===== config.mk =====
export PLATFORM = ihp-sg13g2
export DESIGN_NAME = spi_shift
export DESIGN_NICKNAME = d
export VERILOG_FILES = /design/src/rtl/spi_shift.sv
export SDC_FILE = /design/constraint.sdc
export NUM_CORES = 1
export LEC_CHECK = 0
export ABC_CLOCK_PERIOD_IN_PS = 1100
export BUFFER_PORTS_ARGS = -buffer_cell sg13g2_buf_4
export CAP_MARGIN = 20
export CORE_AREA = 20 20 93 96
export DETAILED_ROUTE_END_ITERATION = 8
export DIE_AREA = 0 0 113 116
export MAX_ROUTING_LAYER = Metal4
export PLACE_DENSITY = 0.78
export SYNTH_ARGS = -nofsm -noshare
export SYNTH_HDL_FRONTEND = slang
export SYNTH_SLANG_ARGS = --single-unit

===== constraint.sdc =====
create_clock -name clk -period 1.1 [get_ports clk]
set_input_delay 0 -clock clk [delete_from_list [all_inputs] [get_ports clk]]
set_output_delay 0 -clock clk [all_outputs]
set_load 0.02 [all_outputs]

===== src/rtl/spi_shift.sv =====
// SPI master shift engine driven by an external sckgen: it sequences chip
// select, shifts tx_data out on MOSI and assembles the word sampled from MISO.
module spi_shift #(
  parameter int WIDTH = 8
) (
  input  logic             clk,
  input  logic             rst,
  input  logic             start,
  input  logic [WIDTH-1:0] tx_data,
  input  logic             cpol,
  input  logic             cpha,
  input  logic             lsb_first,
  input  logic             sck,
  input  logic             sck_rise,
  input  logic             sck_fall,
  output logic             sck_en,
  output logic             spi_sck,
  output logic             spi_mosi,
  input  logic             spi_miso,
  output logic             spi_cs_n,
  output logic             busy,
  output logic             done,
  output logic [WIDTH-1:0] rx_data
);

  localparam int CW = (WIDTH > 1) ? $clog2(WIDTH) : 1;
  localparam logic [CW-1:0] LAST = CW'(WIDTH - 1);

  typedef enum logic [1:0] {IDLE, LEAD, SHIFT, TRAIL} state_t;

  state_t           state_q, state_d;
  logic [WIDTH-1:0] sr_q, sr_d;
  logic [WIDTH-1:0] rx_q, rx_d;
  logic [WIDTH-1:0] sr_shift;
  logic [CW-1:0]    cnt_q, cnt_d;
  logic             cpol_q, cpol_d;
  logic             cpha_q, cpha_d;
  logic             lsb_q, lsb_d;
  logic             miso_q, miso_d;
  logic             sck_en_q, sck_en_d;
  logic             cs_n_q, cs_n_d;
  logic             mosi_q, mosi_d;
  logic             busy_q, busy_d;
  logic             done_q, done_d;
  logic             shift_in, shift_out, cur_bit, first_bit;

  // CPHA=1 samples and shifts on the same edge, so MISO bypasses miso_q there.
  always_comb begin
    shift_in  = cpha_q ? spi_miso : miso_q;
    sr_shift  = lsb_q ? {shift_in, sr_q[WIDTH-1:1]} : {sr_q[WIDTH-2:0], shift_in};
    shift_out = lsb_q ? sr_shift[0] : sr_shift[WIDTH-1];
    cur_bit   = lsb_q ? sr_q[0] : sr_q[WIDTH-1];
    first_bit = lsb_first ? tx_data[0] : tx_data[WIDTH-1];
  end

  always_comb begin
    state_d  = state_q;
    sr_d     = sr_q;
    rx_d     = rx_q;
    cnt_d    = cnt_q;
    cpol_d   = cpol_q;
    cpha_d   = cpha_q;
    lsb_d    = lsb_q;
    miso_d   = miso_q;
    sck_en_d = sck_en_q;
    cs_n_d   = cs_n_q;
    mosi_d   = mosi_q;
    busy_d   = busy_q;
    done_d   = 1'b0;
    case (state_q)
      IDLE: begin
        busy_d = 1'b0;
        cnt_d  = '0;
        // busy_q is still high in the done cycle, which keeps that start out
        if (start && !busy_q) begin
          sr_d    = tx_data;
          cpol_d  = cpol;
          cpha_d  = cpha;
          lsb_d   = lsb_first;
          busy_d  = 1'b1;
          cs_n_d  = 1'b0;
          state_d = LEAD;
          if (!cpha) mosi_d = first_bit;
        end
      end
      LEAD: begin
        sck_en_d = 1'b1;
        state_d  = SHIFT;
      end
      SHIFT: begin
        if (sck_fall) begin
          sr_d  = sr_shift;
          cnt_d = cnt_q + CW'(1);
          if (cnt_q == LAST) begin
            sck_en_d = 1'b0;
            state_d  = TRAIL;
          end else if (!cpha_q) begin
            mosi_d = shift_out;
          end
        end else if (sck_rise) begin
          if (cpha_q) mosi_d = cur_bit;
          else        miso_d = spi_miso;
        end
      end
      TRAIL: begin
        cs_n_d  = 1'b1;
        done_d  = 1'b1;
        rx_d    = sr_q;
        state_d = IDLE;
      end
      default: state_d = IDLE;
    endcase
  end

  always_ff @(posedge clk or negedge rst) begin
    if (!rst) begin
      state_q  <= IDLE;
      sr_q     <= '0;
      rx_q     <= '0;
      cnt_q    <= '0;
      cpol_q   <= 1'b0;
      cpha_q   <= 1'b0;
      lsb_q    <= 1'b0;
      miso_q   <= 1'b0;
      sck_en_q <= 1'b0;
      cs_n_q   <= 1'b1;
      mosi_q   <= 1'b0;
      busy_q   <= 1'b0;
      done_q   <= 1'b0;
    end else begin
      state_q  <= state_d;
      sr_q     <= sr_d;
      rx_q     <= rx_d;
      cnt_q    <= cnt_d;
      cpol_q   <= cpol_d;
      cpha_q   <= cpha_d;
      lsb_q    <= lsb_d;
      miso_q   <= miso_d;
      sck_en_q <= sck_en_d;
      cs_n_q   <= cs_n_d;
      mosi_q   <= mosi_d;
      busy_q   <= busy_d;
      done_q   <= done_d;
    end
  end

  assign sck_en   = sck_en_q;
  assign spi_sck  = (state_q == SHIFT) ? (sck ^ cpol_q) : cpol_q;
  assign spi_mosi = mosi_q;
  assign spi_cs_n = cs_n_q;
  assign busy     = busy_q;
  assign done     = done_q;
  assign rx_data  = rx_q;

endmodule


==> results of run 1 <==
critical path, delay by kind of cell (launching register included):
| kind | cells | cell delay [ns] |
|---|---|---|
| AOI/OAI and AO/OA | 1 | 0.10 |
| muxes | 1 | 0.18 |
| DFF | 1 | 0.22 |
| and+or+nand+nor | 1 | 0.20 |
| buffers and inverters | 1 | 0.19 |
power groups by stage:
stage               registers [uW]  clock network, uW  logic [uW]
finish                        2460                569        1690
global route                  2510                633        1830
CTS                           2460                585        1700
detailed placement            2480                  0        1670
global placement              2450                  0        1630
floorplan                     2480                  0        1190
metrics by stage:
step	util	setup WS (ns)
2_1_floorplan	-	0.278
3_3_place_gp	0.616	0.171
3_5_place_dp	0.616	0.100
4_1_cts	0.659	0.0843
5_1_grt	0.659	0.0112
6_report	0.659	0.0862
final timing paths:
path,to,slack (ns),depth (start not counted)
setup / recovery,sr_q[1]$_DFFE_PN0P_,0.09,4
hold / removal,sr_q[6]$_DFFE_PN0P_,0.07,4
setup reg to reg,sr_q[1]$_DFFE_PN0P_,0.09,4
hold reg to reg,spi_cs_n$_DFFE_PN1P_,0.31,2
max in group asynchronous,state_q[0]$_DFFE_PN0P_,0.48,3
min in group asynchronous,sr_q[0]$_DFFE_PN0P_,0.36,2
registers in the layout, summed over array words and instances (netlist names):
signal    cells
rx_data       8
sr_q          8
cnt_q         3
state_q       2
busy          1
cpha_q        1
cpol_q        1
done          1
lsb_q         1
miso_q        1
sck_en        1
spi_cs_n      1
spi_mosi      1
kinds of logic (layout without fill, tap and decap cells):
logic type / after synthesis / after routing / synth area share
xor gates and xnor gates: 2 / 2 / 0.0104
DFF: 30 / 30 / 0.528
muxes: 29 / 29 / 0.196
buffers and inverters: 18 / 72 / 0.0685
AOI/OAI and AO/OA: 26 / 26 / 0.0893
and+or+nand+nor: 33 / 33 / 0.107
routing by layer:
metal / share of wire / GRT usage
Metal2: 0.60 / 0.154
Metal3: 0.38 / 0.0780
Metal4: 0.019 / 0
Metal5: 0 / -
cell type report:
| cell class | instances | area [sq um] |
|---|---|---|
| clock buffer | 9 | 131 |
| clock inverter | 2 | 10.9 |
| fill | 241 | 1770 |
| inverter | 9 | 49.0 |
| multi-input combinational | 90 | 1120 |
| sequential | 30 | 1470 |
| timing repair buffer | 52 | 650 |
synth_stat cells:
| library cell | count | area share |
|---|---|---|
| nand3_1 | 2 | 0.0065 |
| a22oi_1 | 4 | 0.016 |
| dfrbpq_1 | 30 | 0.53 |
| a21oi_1 | 17 | 0.055 |
| nand2_2 | 1 | 0.0039 |
| nor2_2 | 1 | 0.0039 |
| mux4_1 | 1 | 0.014 |
| nor2_1 | 9 | 0.023 |
| nand2_1 | 5 | 0.013 |
| nor3_2 | 1 | 0.0059 |
| xor2_1 | 1 | 0.0052 |
| buf_8 | 3 | 0.025 |
| mux2_1 | 28 | 0.18 |
| xnor2_1 | 1 | 0.0052 |
| a221oi_1 | 1 | 0.0052 |
| nor2b_1 | 9 | 0.029 |
| nand4_1 | 1 | 0.0039 |
| nand3b_1 | 1 | 0.0046 |
| nor2b_2 | 2 | 0.0091 |
| o21ai_1 | 4 | 0.013 |
| buf_4 | 3 | 0.016 |
| and2_1 | 1 | 0.0033 |
| inv_1 | 9 | 0.018 |
| buf_2 | 3 | 0.0098 |
what timing repair did:
item	4_1_cts	5_1_grt
hold buffers	5	0
endpoints found under the hold margin	6	0
setup buffers	0	0
==> results.sh, run 1 <==
export IMPL_hold_viol=0
export IMPL_leakage_uw=0.140
export IMPL_die_h_um=116
export IMPL_fmax_mhz=986
export IMPL_ys_seq_area_frac=0.528
export IMPL_layout_common_cells="buf_4, dfrbpq_1, mux2_1"
export IMPL_drc=0
export IMPL_gp_congestion=0.576
export IMPL_cts_buffers=9
export IMPL_syn_area_sq_um=2780
export IMPL_syn_inst=138
export IMPL_synth_area_per_cell_sq_um=20.2
export IMPL_dp_final_hpwl_um=3750
export IMPL_final_area_sq_um=3430
export IMPL_syn_num_nets=156
export IMPL_taps=0
export IMPL_maxCapViolCount=0
export IMPL_cts_sinks=30
export IMPL_cp_required_ns=1.20
export IMPL_wl_per_cell_um=25.4
export IMPL_clkPwrFrac=0.121
export IMPL_clk_root_buffer_cell="buf_4"
export IMPL_die_w_um=113
export IMPL_p_total_uw=4710
export IMPL_slew_headroom=0.911
export IMPL_crit_start="state_q[1]$_DFFE_PN0P_"
export IMPL_setup_viol=0
export IMPL_ys_warn_count=1
export IMPL_antenna_found_initial=0
export IMPL_wl_um=4880
export IMPL_post_cts_resized=0
export IMPL_skew_ns=0.00576
export IMPL_grt_pass1_wl_um=7830
export IMPL_drv_fanout=0
export IMPL_worstHoldStart="tx_data[6]"
export IMPL_cts_tree="built"
export IMPL_end_kind="flop"
export IMPL_postPlaceCellArea_sq_um=3210
export IMPL_clk_pin_slew_ns=0.04
export IMPL_setup_tns_ns=0
export IMPL_area_delta_synth_final_pct=23.4
export IMPL_dp_cells=176
export IMPL_ant_nets=0
export IMPL_timing_hold_ws_ns=0.0702
export IMPL_netSwitchingPower_uw=1270
export IMPL_initial_core_util=0.534
export IMPL_p_sw_frac=0.271
export IMPL_core_area_sq_um=5210
export IMPL_clk_latency_ns=0.22
export IMPL_wl_metal4_um=93
export IMPL_instances_no_fill=192
export IMPL_viasPerCell=5.83
export IMPL_p_per_area_nw_per_um2=1370
export IMPL_wl_metal3_um=1860
export IMPL_vias=1119
export IMPL_final_max_slew_viol_count=0
export IMPL_pwr_share_comb=0.358
export IMPL_grt_pass1_vias=1186
export IMPL_max_stage_delay_ns=0.22
export IMPL_io_buffers=31
export IMPL_ys_ff_latch=30
export IMPL_grt_max_degree=9
export IMPL_worstSetupPathType="flop to flop"
export IMPL_min_period_ns=1.01
export IMPL_seqPwrFrac=0.522
export IMPL_grtUsageTotal=0.0774
export IMPL_layout_commonest_cell="buf_4"
export IMPL_status="finished clean"
export IMPL_first_iter_violations=71
export IMPL_yosysUniqueCellTypes=24
export IMPL_drive_above_1_share=0.240
export IMPL_cp_cell_sequence="nor2b_2 -> a22oi_1 -> buf_1 -> mux2_1"
export IMPL_num_rows=19
export IMPL_vdd_drop_max_mv=6.19
export IMPL_crit_path_start_kind="flop"
export IMPL_regToRegStartpoint="state_q[1]$_DFFE_PN0P_"
export IMPL_dieArea_sq_um=13100
export IMPL_metal2_length_um=2920
export IMPL_grt_overflow_total=0
export IMPL_rsz0062_at_grt="no"
export IMPL_hp_class="primary input to flop"
export IMPL_fin_nets=210
export IMPL_worstPathMaxFanout=8
export IMPL_worst_pin_slew_ns=0.222
export IMPL_num_io_pins=32
export IMPL_first_pass_iters=4
export IMPL_cellInternalPower_uw=3440
export IMPL_diodes=0
export IMPL_clk_path_buf_depth=2
export IMPL_htree_levels=3
export IMPL_critPathArrivalTime_ns=1.11
export IMPL_critPathSlowestCell="dfrbpq_1"
export IMPL_fin_crit_sh=0.922
(Power assumes the default switching activity.)
==> run 2: changes to the inputs <==
- GPL_TIMING_DRIVEN: not set -> 0
==> run 2 against run 1 <==
Against the previous run:
- die area did not move
- largest power group unchanged
- highest routed layer unchanged
- combinational power rose by 14%
- non-clock buffer count rose by 2
- sequential power barely moved
- via count rose by 5.7%
- design area rose by 2.4%
==> results.sh, run 2 (same netlist as run 1, synthesis figures left out) <==
export IMPL_drc=0
export IMPL_vdd_drop_max_mv=8.84
export IMPL_maxCapViolCount=0
export IMPL_first_pass_iters=4
export IMPL_cts_sinks=30
export IMPL_final_max_slew_viol_count=0
export IMPL_io_buffers=30
export IMPL_skew_ns=0.00853
export IMPL_vias=1183
export IMPL_wl_metal4_um=128
export IMPL_ant_nets=0
export IMPL_path_delay_family="buffers and inverters"
export IMPL_layout_commonest_cell="buf_4"
export IMPL_layout_common_cells="buf_4, dfrbpq_1, mux2_1"
export IMPL_dieArea_sq_um=13100
export IMPL_postPlaceCellArea_sq_um=3290
export IMPL_worst_path_buf_inv=3
export IMPL_status="finished clean"
export IMPL_hold_viol=0
export IMPL_metal2_length_um=3110
export IMPL_rsz0062_at_grt="no"
export IMPL_clk_path_buf_depth=2
export IMPL_dp_cells=178
export IMPL_htree_levels=3
export IMPL_p_per_area_nw_per_um2=1400
export IMPL_grt_pass1_vias=1244
export IMPL_wl_per_cell_um=26.9
export IMPL_taps=0
export IMPL_area_delta_synth_final_pct=26.4
export IMPL_first_iter_violations=85
export IMPL_cp_cell_sequence="nor2b_2 -> buf_8 -> buf_8 -> nand2_2 -> xnor2_1 -> buf_4"
export IMPL_die_w_um=113
export IMPL_num_io_pins=32
export IMPL_core_area_sq_um=5210
export IMPL_cts_tree="built"
export IMPL_critPathSlowestCell="dfrbpq_2"
export IMPL_worstSetupPathType="flop to primary output"
export IMPL_worst_pin_slew_ns=0.228
export IMPL_hp_class="primary input to flop"
export IMPL_clk_latency_ns=0.22
export IMPL_fin_crit_sh=0.934
export IMPL_wl_um=5220
export IMPL_die_h_um=116
export IMPL_routed_top_layer="Metal4"
export IMPL_initial_core_util=0.534
export IMPL_post_route_util=0.675
export IMPL_wl_metal3_um=1980
export IMPL_cts_buffers=9
export IMPL_max_stage_delay_ns=0.19
export IMPL_min_period_ns=1.03
export IMPL_drv_fanout=0
export IMPL_fillers=249
export IMPL_setup_viol=0
export IMPL_gp_congestion=0.574
export IMPL_diodes=0
export IMPL_cp_required_ns=1.10
export IMPL_instances_no_fill=194
export IMPL_worstPathMaxFanout=8
export IMPL_fmax_mhz=973
export IMPL_antenna_found_initial=0
export IMPL_clk_root_buffer_cell="buf_4"
export IMPL_grt_pass1_wl_um=8210
export IMPL_crit_path_start_kind="flop"
export IMPL_leakage_uw=0.133
export IMPL_end_kind="primary output"
export IMPL_critPathArrivalTime_ns=1.03
export IMPL_viasPerCell=6.10
export IMPL_grt_overflow_total=0
export IMPL_holdPathStages=4
export IMPL_cp_num_cells=6
export IMPL_fin_nets=212
export IMPL_clk_pin_slew_ns=0.04
export IMPL_r2r_cells=7
export IMPL_dp_final_hpwl_um=4000
export IMPL_final_area_sq_um=3510
export IMPL_crit_path_frequent_cell="buf_8"
export IMPL_drive_above_1_share=0.299
export IMPL_slew_headroom=0.909
export IMPL_grt_max_degree=9
export IMPL_grtUsageTotal=0.0807
export IMPL_num_rows=19
-- run 2: report_power, final --
group / total [uW] / internal [uW] / switching (uW)
Sequential: 2440 / 2180 / 252
Combinational: 1920 / 1100 / 823
Clock: 566 / 304 / 262
Total: 4920 / 3580 / 1340
-- run 2: cell type report --
class / instances / area (sq um) / share of cell area
Sequential cell: 30 / 1470 / 0.419
Inverter: 9 / 49.0 / 0.0139
Timing Repair Buffer: 46 / 610 / 0.173
Clock buffer: 9 / 131 / 0.0372
Buffer: 8 / 118 / 0.0336
Multi-Input combinational cell: 90 / 1120 / 0.320
Clock inverter: 2 / 10.9 / 0.00310
-- run 2: worst paths after layout --
check | to | startpoint | slack, ns
setup / recovery | spi_sck | state_q[1]$_DFFE_PN0P_ | 0.07
hold / removal | sr_q[6]$_DFFE_PN0P_ | tx_data[6] | 0.08
setup reg to reg | sr_q[1]$_DFFE_PN0P_ | lsb_q$_DFFE_PN0P_ | 0.10
hold reg to reg | spi_cs_n$_DFFE_PN1P_ | spi_cs_n$_DFFE_PN1P_ | 0.32
max in group asynchronous | rx_data[1]$_DFFE_PN0P_ | rst | 0.60
min in group asynchronous | lsb_q$_DFFE_PN0P_ | rst | 0.20
-- run 2: what timing repair did --
item	CTS	global route
hold endpoints to repair	4	0
setup endpoints to repair	15	17
setup buffers	2	1
resized for setup	8	3
hold buffers	4	0
pin swaps	1	0
-- run 2: per-stage QoR --
step | setup WS (ns) | hold slack (ns) | total power (uW) | setup TNS [ns]
detailed placement | -0.133 | 0.201 | 4330 | -1.09
CTS | 0.0117 | 0.0654 | 4960 | 0
floorplan | 0.278 | 0.0970 | 3670 | 0
global route | 0.0233 | 0.0713 | 5170 | 0
global placement | 0.235 | 0.194 | 4200 | 0
finish | 0.0724 | 0.0770 | 4920 | 0
-- run 2: metal layers --
metal,GRT usage,vias up
Metal4,0,0
Metal2,0.162,538
Metal1,-,614
Metal3,0.0800,31
Metal5,-,-
-- run 2: worst min-delay path: stages --
cell and delay, ns:
buf_4 0.06, nor2_1 0.06, a21oi_1 0.04, mux2_1 0.11
==> run 3: changes to the inputs <==
- ABC_AREA: not set -> 1
- CORE_AREA: 20 20 93 96 -> 20 20 127 130
- DIE_AREA: 0 0 113 116 -> 0 0 147 150
- PLACE_DENSITY: 0.78 -> 0.42
==> run 3 against run 2 <==
Against the previous run:
- sequential share of layout area fell by 2.7 points
- count of clock-buffer cells in the layout did not move
- via count rose by 20%
- flip-flop and latch count did not move
- cell count rose by 35%
- routed wire length rose by 17%
- critical path depth rose by 3
- global-route usage fell by 2.3 points
- design area rose by 6.9%
- clock skew fell by 0.0020 ns
- worst setup slack got worse by 0.019 ns
- critical endpoint is now sr_q[2]$_DFFE_PN0P_
==> results.sh, run 3 <==
export IMPL_grtUsageTotal=0.0574
export IMPL_postPlaceCellArea_sq_um=3320
export IMPL_grt_metal4_usage=0
export IMPL_seqPwrFrac=0.490
export IMPL_layout_common_cells="buf_4, nand2_1, dfrbpq_1"
export IMPL_hold_viol=0
export IMPL_worstReg2RegEnd="sr_q[2]$_DFFE_PN0P_"
export IMPL_syn_area_sq_um=2790
export IMPL_min_period_ns=1.05
export IMPL_clk_latency_ns=0.23
export IMPL_status="finished clean"
export IMPL_r2r_cells=9
export IMPL_wl_per_cell_um=23.4
export IMPL_final_area_sq_um=3760
export IMPL_synth_top_area_frac=0.526
export IMPL_vias=1420
export IMPL_grtUsagemetal3=0.0656
export IMPL_critPathSlowestCell="dfrbpq_2"
export IMPL_skew_ns=0.00655
export IMPL_clk_pin_slew_ns=0.04
export IMPL_timing_hold_ws_ns=0.0245
export IMPL_drv_fanout=0
export IMPL_initial_core_util=0.248
export IMPL_wl_um=6110
export IMPL_io_buffers=31
export IMPL_area_delta_synth_final_pct=34.5
export IMPL_cts_sinks=30
export IMPL_num_rows=28
export IMPL_final_max_slew_viol_count=0
export IMPL_syn_num_nets=204
export IMPL_crit_path_start_kind="flop"
export IMPL_max_stage_delay_ns=0.20
export IMPL_diodes=0
export IMPL_syn_inst=186
export IMPL_clk_root_buffer_cell="buf_4"
export IMPL_maxCapViolCount=0
export IMPL_antenna_found_initial=0
export IMPL_fin_nets=279
export IMPL_synthFlopType="dfrbpq_1"
export IMPL_synth_top_cell_by_area="dfrbpq_1"
export IMPL_cp_endpoint="sr_q[2]$_DFFE_PN0P_"
export IMPL_worstPathMaxFanout=8
export IMPL_cp_cell_sequence="inv_1 -> nand2_2 -> buf_4 -> buf_4 -> buf_8 -> buf_4 -> a21oi_1 -> o21ai_1 -> a22oi_1"
export IMPL_drive_above_1_share=0.238
export IMPL_grt_overflow_total=0
export IMPL_synth_area_per_cell_sq_um=15.0
export IMPL_taps=0
export IMPL_p_sw_frac=0.309
export IMPL_crit_start="state_q[0]$_DFFE_PN0P_"
export IMPL_holdPathStages=4
export IMPL_ant_nets=0
export IMPL_num_io_pins=32
export IMPL_first_pass_iters=4
export IMPL_cts_buffers=9
export IMPL_leakage_uw=0.486
export IMPL_fillers=780
export IMPL_ys_seq_area_frac=0.526
export IMPL_grt_pass1_vias=1520
export IMPL_clk_path_buf_depth=2
export IMPL_slew_headroom=0.905
export IMPL_layout_commonest_cell="buf_4"
export IMPL_drc=0
export IMPL_netSwitchingPower_uw=1480
export IMPL_htree_levels=3
export IMPL_yosys_top_cells_area="dfrbpq_1, nand2_1, o21ai_1"
export IMPL_gr_usage_metal2=0.104
export IMPL_cellInternalPower_uw=3320
export IMPL_cp_required_ns=1.20
export IMPL_end_kind="flop"
export IMPL_p_per_area_nw_per_um2=1280
export IMPL_worstSetupPathType="flop to flop"
export IMPL_cts_tree="built"
export IMPL_gp_congestion=0.583
export IMPL_fin_crit_sh=0.952
export IMPL_critPathArrivalTime_ns=1.14
export IMPL_busiest_layer="Metal2"
export IMPL_hp_class="primary input to flop"
export IMPL_ys_ff_latch=30
export IMPL_die_h_um=150
export IMPL_grt_max_degree=9
export IMPL_grt_pass1_wl_um=9760
export IMPL_crit_path_frequent_cell="buf_4"
export IMPL_first_iter_violations=42
export IMPL_r2r_setup_slack_ns=0.05
export IMPL_vdd_drop_max_mv=9.09
export IMPL_dp_final_hpwl_um=4620
export IMPL_viasPerCell=5.44
export IMPL_rsz0062_at_grt="yes"
export IMPL_setup_viol=0
export IMPL_yosysUniqueCellTypes=23
export IMPL_yosysMostFrequentCell="nand2_1"
export IMPL_die_w_um=147
export IMPL_fmax_mhz=955
export IMPL_synth_commonest_cells="nand2_1, dfrbpq_1, inv_1, o21ai_1"
export IMPL_ys_warn_count=1
export IMPL_core_area_sq_um=11300
export IMPL_dieArea_sq_um=22100
export IMPL_regToRegStartpoint="state_q[0]$_DFFE_PN0P_"
export IMPL_clkPwrFrac=0.122
export IMPL_worst_pin_slew_ns=0.239
export IMPL_pwr_share_comb=0.388
-- run 3: cell count changes in the layout (fill, tap and decap cells not counted), sizes merged, moves of 5 or more --
cell and change:
nand2 +39, mux2 -26, inv +18, o21ai +17, buf +8, dlygate4sd3 +8
nand3 +8, nor2b -7, nor2 +5
-- run 3: worst min-delay path by stage --
stage | from | end | slack, ns
after floorplan | rst | busy$_DFFE_PN0P_ | 0.1
after CTS | start | state_q[0]$_DFFE_PN0P_ | 0.02
after global placement | tx_data[2] | sr_q[2]$_DFFE_PN0P_ | 0.19
after global routing | start | state_q[0]$_DFFE_PN0P_ | 0.04
final | start | state_q[0]$_DFFE_PN0P_ | 0.02
after detailed placement | tx_data[2] | sr_q[2]$_DFFE_PN0P_ | 0.19
-- run 3: cell type report --
| class | instances | area [sq um] | share of cell area |
|---|---|---|---|
| Clock inverter | 2 | 10.9 | 0.00290 |
| Inverter | 27 | 154 | 0.0410 |
| Clock buffer | 9 | 131 | 0.0348 |
| Multi-Input combinational cell | 123 | 1090 | 0.289 |
| Sequential cell | 30 | 1470 | 0.392 |
| Timing Repair Buffer | 64 | 820 | 0.218 |
| Buffer | 6 | 85.3 | 0.0227 |
-- run 3: stage by stage --
step	setup TNS, ns	util	total power (uW)	cells	worst slack, ns
after floorplan	0	-	3420	186	0.250
after detailed placement	-1.98	0.295	4110	228	-0.272
after global routing	-0.0681	0.333	5140	261	-0.0311
final	0	0.333	4800	261	0.0533
after CTS	0	0.329	4810	256	0.0183
after global placement	0	0.288	4060	217	0.0224
-- run 3: logic make-up after synthesis --
logic type,after synthesis,synth area share
and+or+nand+nor,78,0.226
xor gates and xnor gates,1,0.00520
muxes,2,0.0130
DFF,30,0.526
AOI/OAI and AO/OA,42,0.144
buffers and inverters,33,0.0857
-- run 3: repair_timing --
item / CTS / global route
hold buffers: 12 / 0
hold endpoints to repair: 11 / 0
setup buffers: 5 / 5
pin swaps: 2 / 1
resized for setup: 5 / 3
endpoints found under the setup margin: 10 / 11
-- run 3: critical path: cells and delay by family, from the launching register on --
family,cells,cell delay [ns]
AOI/OAI and AO/OA,3,0.22
DFF,1,0.20
buffers and inverters,5,0.44
and+or+nand+nor,1,0.06
-- run 3: power by group through the flow --
stage                     Sequential (uW)  Combinational, uW  Clock (uW)
after global routing                 2390               2090         659
after floorplan                      2420               1000           0
after global placement               2370               1680           0
after detailed placement             2380               1730           0
final                                2350               1860         588
after CTS                            2360               1840         608
-- run 3: per-layer routing --
layer   routed length [um]  vias to the layer above
Metal1                   -                      775
Metal2                3300                      637
Metal3                2780                        8
Metal4                  27                        0
Metal5                   0                        -
